==> config.mk <==
export PLATFORM = ihp-sg13g2
export DESIGN_NAME = counter_seq_ctrl
export DESIGN_NICKNAME = d
export VERILOG_FILES = /design/src/rtl/counter_seq_ctrl.sv
export SDC_FILE = /design/constraint.sdc
export NUM_CORES = 1
export LEC_CHECK = 0
export BUFFER_PORTS_ARGS = -buffer_cell sg13g2_buf_2
export CAP_MARGIN = 40
export CORE_MARGIN = 20
export CORE_UTILIZATION = 25
export DETAILED_ROUTE_END_ITERATION = 16
export GPL_TIMING_DRIVEN = 1
export PLACE_DENSITY_LB_ADDON = 0.12
export SLEW_MARGIN = 10
export SYNTH_ARGS = -nofsm -noshare
export SYNTH_HDL_FRONTEND = slang
export SYNTH_SLANG_ARGS = --single-unit
==> constraint.sdc <==
create_clock -name clk_i -period 1.5 [get_ports clk_i]
set_input_delay 0.225 -clock clk_i [delete_from_list [all_inputs] [get_ports clk_i]]
set_output_delay 0.225 -clock clk_i [all_outputs]
set_load 0.01 [all_outputs]
==> src/rtl/counter_seq_ctrl.sv <==
// counter_seq_ctrl
// ----------------
// Command-driven sequencer for an external 4-bit counter whose outputs come
// back to us as q0..q3. Commands arrive over a valid/ready handshake:
//   LOAD      preset the counter to cmd_data
//   RUN_UP    count up until q equals cmd_data
//   RUN_DOWN  count down until q equals cmd_data
//   NOP       accepted and ignored
// While a RUN is active the block watches q, stops the counter on the target
// value, counts wrap-arounds, and reports completion (done) or an early stop
// (aborted).
//
// Ports
//   clk_i        rising-edge clock
//   rst_i        synchronous active-high reset
//   cmd_valid_i  command present
//   cmd_ready_o  command can be accepted (IDLE and not in reset)
//   cmd_op_i     00 LOAD, 01 RUN_UP, 10 RUN_DOWN, 11 NOP
//   cmd_data_i   LOAD value or RUN target
//   stop_i       abort an active RUN (ignored in other states)
//   q0_i..q3_i   counter outputs, q0 is the LSB
//   cnt_en_o     counter steps at the next edge
//   cnt_load_o   counter loads cnt_din_o at the next edge
//   cnt_dir_o    1 = up, 0 = down
//   cnt_din_o    load value
//   done_o       one-cycle pulse, RUN reached its target
//   aborted_o    one-cycle pulse, RUN ended by stop_i
//   wraps_o      saturating wrap-around count for the last/current RUN
//
// The counter is wired through four discrete q inputs, so WIDTH must stay 4.

module counter_seq_ctrl #(
    parameter int WIDTH  = 4,
    parameter int WRAP_W = 8
) (
    input  logic              clk_i,
    input  logic              rst_i,
    input  logic              cmd_valid_i,
    output logic              cmd_ready_o,
    input  logic [1:0]        cmd_op_i,
    input  logic [WIDTH-1:0]  cmd_data_i,
    input  logic              stop_i,
    input  logic              q0_i,
    input  logic              q1_i,
    input  logic              q2_i,
    input  logic              q3_i,
    output logic              cnt_en_o,
    output logic              cnt_load_o,
    output logic              cnt_dir_o,
    output logic [WIDTH-1:0]  cnt_din_o,
    output logic              done_o,
    output logic              aborted_o,
    output logic [WRAP_W-1:0] wraps_o
);

    typedef enum logic [1:0] {
        ST_IDLE = 2'd0,
        ST_LOAD = 2'd1,
        ST_RUN  = 2'd2,
        ST_DONE = 2'd3
    } state_e;

    localparam logic [1:0] OP_LOAD     = 2'b00;
    localparam logic [1:0] OP_RUN_UP   = 2'b01;
    localparam logic [1:0] OP_RUN_DOWN = 2'b10;

    state_e              state_q, state_d;
    logic [WIDTH-1:0]    data_q, data_d;
    logic                dir_q, dir_d;
    logic [WRAP_W-1:0]   wraps_q, wraps_d;
    logic                aborted_q, aborted_d;

    logic [WIDTH-1:0]    q_w;
    logic                accept_w;
    logic                at_target_w;
    logic                wrap_hit_w;

    // Reassemble the counter value from its individual output bits, LSB first.
    assign q_w = {q3_i, q2_i, q1_i, q0_i};

    // Ready is purely a function of being idle; reset masks it so nothing is
    // accepted on the same edge that the controller is being cleared.
    assign cmd_ready_o = (state_q == ST_IDLE) & ~rst_i;
    assign accept_w    = cmd_valid_i & cmd_ready_o;

    // The single data register is both the RUN target and the LOAD value;
    // every accepted command overwrites it.
    assign at_target_w = (q_w == data_q);

    // A step out of all-ones going up, or out of zero going down, rolls the
    // counter over. The target may legitimately lie behind the start value,
    // so wraps are only counted, never prevented.
    assign wrap_hit_w = dir_q ? (q_w == {WIDTH{1'b1}}) : (q_w == {WIDTH{1'b0}});

    assign cnt_dir_o = dir_q;
    assign cnt_din_o = data_q;
    assign wraps_o   = wraps_q;
    assign aborted_o = aborted_q;

    // Next-state and output decode. The enable in RUN is combinational from
    // q and stop so the counter freezes on the very cycle it reaches the
    // target or is told to stop. Reaching the target takes priority over a
    // simultaneous stop, so that case completes normally without an abort.
    always_comb begin
        state_d    = state_q;
        data_d     = data_q;
        dir_d      = dir_q;
        wraps_d    = wraps_q;
        aborted_d  = 1'b0;
        cnt_en_o   = 1'b0;
        cnt_load_o = 1'b0;
        done_o     = 1'b0;

        case (state_q)
            ST_IDLE: begin
                if (accept_w) begin
                    data_d = cmd_data_i;
                    case (cmd_op_i)
                        OP_LOAD: begin
                            state_d = ST_LOAD;
                        end
                        OP_RUN_UP: begin
                            state_d = ST_RUN;
                            dir_d   = 1'b1;
                            wraps_d = '0;
                        end
                        OP_RUN_DOWN: begin
                            state_d = ST_RUN;
                            dir_d   = 1'b0;
                            wraps_d = '0;
                        end
                        default: begin
                            state_d = ST_IDLE;
                        end
                    endcase
                end
            end

            ST_LOAD: begin
                cnt_load_o = 1'b1;
                state_d    = ST_IDLE;
            end

            ST_RUN: begin
                cnt_en_o = ~at_target_w & ~stop_i;
                if (at_target_w) begin
                    state_d = ST_DONE;
                end else if (stop_i) begin
                    state_d   = ST_IDLE;
                    aborted_d = 1'b1;
                end
                if (cnt_en_o && wrap_hit_w && (wraps_q != {WRAP_W{1'b1}})) begin
                    wraps_d = wraps_q + {{(WRAP_W-1){1'b0}}, 1'b1};
                end
            end

            ST_DONE: begin
                done_o  = 1'b1;
                state_d = ST_IDLE;
            end

            default: begin
                state_d = ST_IDLE;
            end
        endcase
    end

    // State and datapath registers. Reset drops any RUN in progress on the
    // same edge and clears the pending abort flag, so a reset never produces
    // a done or aborted pulse.
    always_ff @(posedge clk_i) begin
        if (rst_i) begin
            state_q   <= ST_IDLE;
            data_q    <= '0;
            dir_q     <= 1'b0;
            wraps_q   <= '0;
            aborted_q <= 1'b0;
        end else begin
            state_q   <= state_d;
            data_q    <= data_d;
            dir_q     <= dir_d;
            wraps_q   <= wraps_d;
            aborted_q <= aborted_d;
        end
    end

endmodule

; Word-level counts from Yosys, hierarchy flattened
; Index checks and enable logic that the tools add are counted.
[totals]
mem_count = 0
latch_bits = 0
rom_bits = 0
elab_cells = 54
ramBits = 0
regBits = 16
[op_classes]
div = 0
n_bitwise = 7
n_mux = 15
eq_ne = 12
add_sub_neg = 1
order_cmp = 0
n_mul = 0
n_reduce_logical = 14
n_shift = 0
[op_table]
columns = operator, n
row1 = $mux 8, 3
row2 = $pmux 8 s2, 1
row3 = $add 8x1->8 const B, 1
row4 = $ne 8x8->1 const B, 1
row5 = $eq 2x2->1 const B, 3
row6 = $mux 2, 3
row7 = $ne 2x2->1 const B, 3
row8 = $pmux 2 s3, 1
row9 = $mux 1, 5
row10 = $eq 2x1->1 const B, 2
row11 = $eq 4x4->1, 1
row12 = $eq 4x4->1 const B, 1
row13 = $logic_not 2->1, 2
row14 = $logic_not 4->1, 1
row15 = $not 1->1, 4
row16 = $pmux 2 s2, 1
row17 = $reduce_and 2->1, 2
row18 = $reduce_and 4->1, 1
row19 = $reduce_bool 2->1, 2
row20 = $reduce_or 2->1, 2
row21 = $and 1x1->1, 3
row22 = $ne 3x3->1 const B, 1
row23 = $reduce_and 3->1, 1
row24 = $reduce_or 3->1, 1
row25 = other kinds (2), 3

; Depth between registers and ports, before layout
[logic_depth]
word_depth = 7
ltp_mapped = 7
ltp_nobuf = 5

; Least setup slack after synthesis
; No wires, ideal clock.
[synth_path]
path_type = reg-to-reg
start = register state_q[1]
end = register wraps_q[0] (netlist: wraps_o[0])
setup_ns = 0.123
path_buffers = 2
required_time_ns = 1.377
path_slack_ns = 0.357
path_stages_with_launch = 8
period_less_slack_ns = 1.143
arrival_ns = 1.021
path_cell_list = dfrbpq_1 buf_16 inv_8 or3_1 nor4_2 or2_1 buf_8 o21ai_1
[synth_via]
elab_chain_cells = 5
[synth_rtl]
columns = element, line_no
row1 = "start, declared", 67  ; state_e state_q, state_d;
row2 = "start signal, assigned", 179  ; state_q <= state_d;
row3 = $logic_not 2->1, "83, 114"
row4 = $and 1x1->1, 83  ; assign cmd_ready_o = (state_q == ST_IDLE) & ~rst_i;
row5 = $and 1x1->1, 84  ; assign accept_w = cmd_valid_i & cmd_ready_o;
row6 = $ne 2x2->1 (no source line), n/a
row7 = $reduce_and 4->1 (no source line), n/a
row8 = "end signal, assigned", 182  ; wraps_q <= wraps_d;
row9 = "end, declared", 70  ; logic [WRAP_W-1:0] wraps_q, wraps_d;
; Several ways; a longest one is shown, not always the timed one.
; A chain may end at the register's enable or synchronous reset.

; Worst setup path after layout
[layout_path]
start = register wraps_q[0] (netlist: wraps_o[0])
end = register wraps_q[1] (netlist: wraps_o[1])
[layout_via]
elab_chain_cells = 4
[layout_rtl]
columns = element
row1 = "parallel branches: the longest is 4 deep, another holds $add 8x1->8"
; Parallel ways; which one is timed is not known. The select of a mux whose other input is x is not followed.

==> summary.md <==
| Metric | Value |
|---|---|
| # nets final | `178` |
| CTS Buffer Depth | `2` |
| Hold WC Path Type | `in -> reg` |
| Final slew viol count | `0` |
| Sequential area share after synthesis | `0.442` |
| Unique masters post-synth | `26` |
| WL/cell | `between 20 and 25 um` |
| Top-area cell type share of the netlist area | `0.442` |
| Crit path launch type | `register` |
| Post-DP HPWL | `3120 um` |
| Cell taking the most area after synthesis | `dfrbpq_1` |
| CP cell instances | `nand4_1, nor4_1, nor4_2, or2_1, o21ai_1` |
| Vert. Die Dim | `between 100 and 150 um` |
| Largest net degree at the start of global routing | `9` |
| Tot Pwr | `939 uW` |
| Unrepaired setup endpoints after global routing | `false` |
| DP Area | `~2100 um2` |
| IO buf count | `31` |
| Drt first pass iters | `3` |
| Fillers | `459` |
| Most common flop cell mapped by yosys | `dfrbpq_1` |
| Post-layout instance count excluding filler cells | `around 160` |
| CP peak stage delay | `270 ps` |
| Area growth, synth to finish | `22.6%` |
| Dominant cell by count in the synthesized netlist | `dfrbpq_1` |
| CP endpoint kind | `register` |
| Status | `finished, final reports clean` |
| Max stage delay cell, worst path | `dfrbpq_1` |
| Placed cells | `roughly 160` |
| DIE AREA | `15400 um2` |
| Clock Latency Late Sink | `180 ps` |
| # H-tree levels | `2` |
| I/O Pins | `32` |
| Period utilization | `0.875` |
| Synth Cell Area | `1770 um2` |
| R2r setup slk | `190 ps` |
| Hold_buf cts | `0` |
| Max-Cap Viols | `0` |
| Fin Hold WS | `215 ps` |
| Tmin final | `1310 ps` |
| Die width | `~120 um` |
| Critical path arrival | `~1400 ps` |
| Maximum fanout along the worst path | `8` |
| Drt via density | `5.42` |
| Diode count | `0` |
| Seq cells post-synth | `16` |
| Wl on Metal2 | `2060 um` |
| Final setup viols | `0` |
| Synth area leaders | `dfrbpq_1, mux2_1, nor2b_1` |
| Design area | `approximately 2200 um2` |
| Clk slew on worst S/H paths | `40 ps` |
| Antenna viol nets, final | `0` |
| DRC viols | `0` |
| Setup slack after layout | `188 ps` |
| Finished Core Util | `0.326` |
| Yosys warns | `1` |
| Share of post-route cells with drive strength above 1 | `0.241` |
| Slew HR | `0.859` |
| Clock sink total | `16` |
| PD cells | `431 nW/um2` |
| Place WS | `147 ps` |
| Metal3 routed WL | `1750 um` |
| Final Hold Viols | `0` |
| Initial DRC Count | `45` |
| Worst-Margin Slew | `353 ps` |
| Post-CTS Setup Bufs | `0` |
| F_max | `0.762 GHz` |
| DR WL Metal4 | `55 um` |
| CTS tree | `built` |
| Synth top cells by count | `dfrbpq_1, inv_1, nor2_1` |
| TritonCTS Buffers | `5` |
| WS Path Type | `reg -> reg` |
| Via count | `878` |
| Syn avg cell area | `15.8 um2` |
| Core box area | `6670 um2` |
| Initial Utilization | `0.266` |
| Peak supply drop | `1820 uV` |
| Total global routing overflow | `0` |
| # rows | `21` |
| Setup tns final | `0 ps` |
| Worst EP required | `1540 ps` |
| First-pass GRT wire length | `6110 um` |
| Cells after Synth | `112` |
| Vias in the first global route | `937` |
| Cts repair resizes | `0` |
| Initial antenna violation count | `0` |
| Max-fanout violation count | `0` |
| Routability Congestion | `roughly 0.54` |
| Leak | `286 nW` |
| Clock Tree Root | `buf_4` |
| Total wire length | `between 3000 and 4000 um` |
| GRT Overall Usage | `0.0370` |
| Layout Skew | `2.38 ps` |
| Tapcells | `0` |
## power by group
part	internal, mW	switching (mW)
combinational	0.0487	0.0528
clock	0.122	0.0967
sequential	0.604	0.0138
total	0.775	0.163
## layout by cell type (no fill, tap or decap), drive strengths merged
master   n
mux2     4
o21ai    7
or3      1
nand3    7
tiehi   16
and2     2
and4     2
or2      1
nand2    5
nor2     9
nor2b    8
nand4    3
buf     39
nand3b   1
inv     11
a21oi    7
nand2b   2
nor4     4
dfrbpq  16
a22oi    6
nor3     6
xor2     5
## layer usage
layer / part of all wire / global-route usage
Metal3: 0.45 / 0.0619
Metal4: 0.014 / 0
Metal2: 0.53 / 0.0892
Metal5: 0 / 0
## flip-flops by register name, summed over array words and instances, names as in the netlist
signal,cells
wraps_o,8
state_q,2
aborted_o,1
cnt_din_o,4
cnt_dir_o,1
## worst max-delay path: cells and delay by family, from the launching register on
family,cells,cell delay (ps)
AND/OR/NAND/NOR,4,780
flip-flops,1,270
AO/OA/AOI/OAI,1,120
## worst paths after layout
path	from	to	cells after the start
setup / recovery	wraps_o[0]	wraps_o[1]	5
hold / removal	stop_i	aborted_o	3
setup reg to reg	wraps_o[0]	wraps_o[1]	5
hold reg to reg	wraps_o[7]	wraps_o[7]	2
## layout make-up
type,instances,area (um2),area share
inverter,11,72.6,0.0334
tie,16,116,0.0534
timing repair buffer,34,303,0.139
clock buffer,5,72.6,0.0334
sequential,16,784,0.360
multi-input combinational,80,827,0.380
## cells by family after synthesis
| kind of cell | after synthesis | synth area share |
|---|---|---|
| AOI/OAI and AO/OA | 20 | 0.108 |
| xor gates and xnor gates | 5 | 0.0409 |
| buffers and inverters | 15 | 0.0879 |
| DFF | 16 | 0.442 |
| muxes | 4 | 0.0409 |
| other | 1 | 0.00409 |
| and+or+nand+nor | 51 | 0.276 |
No activity file was read; power rests on OpenSTA's default activity.
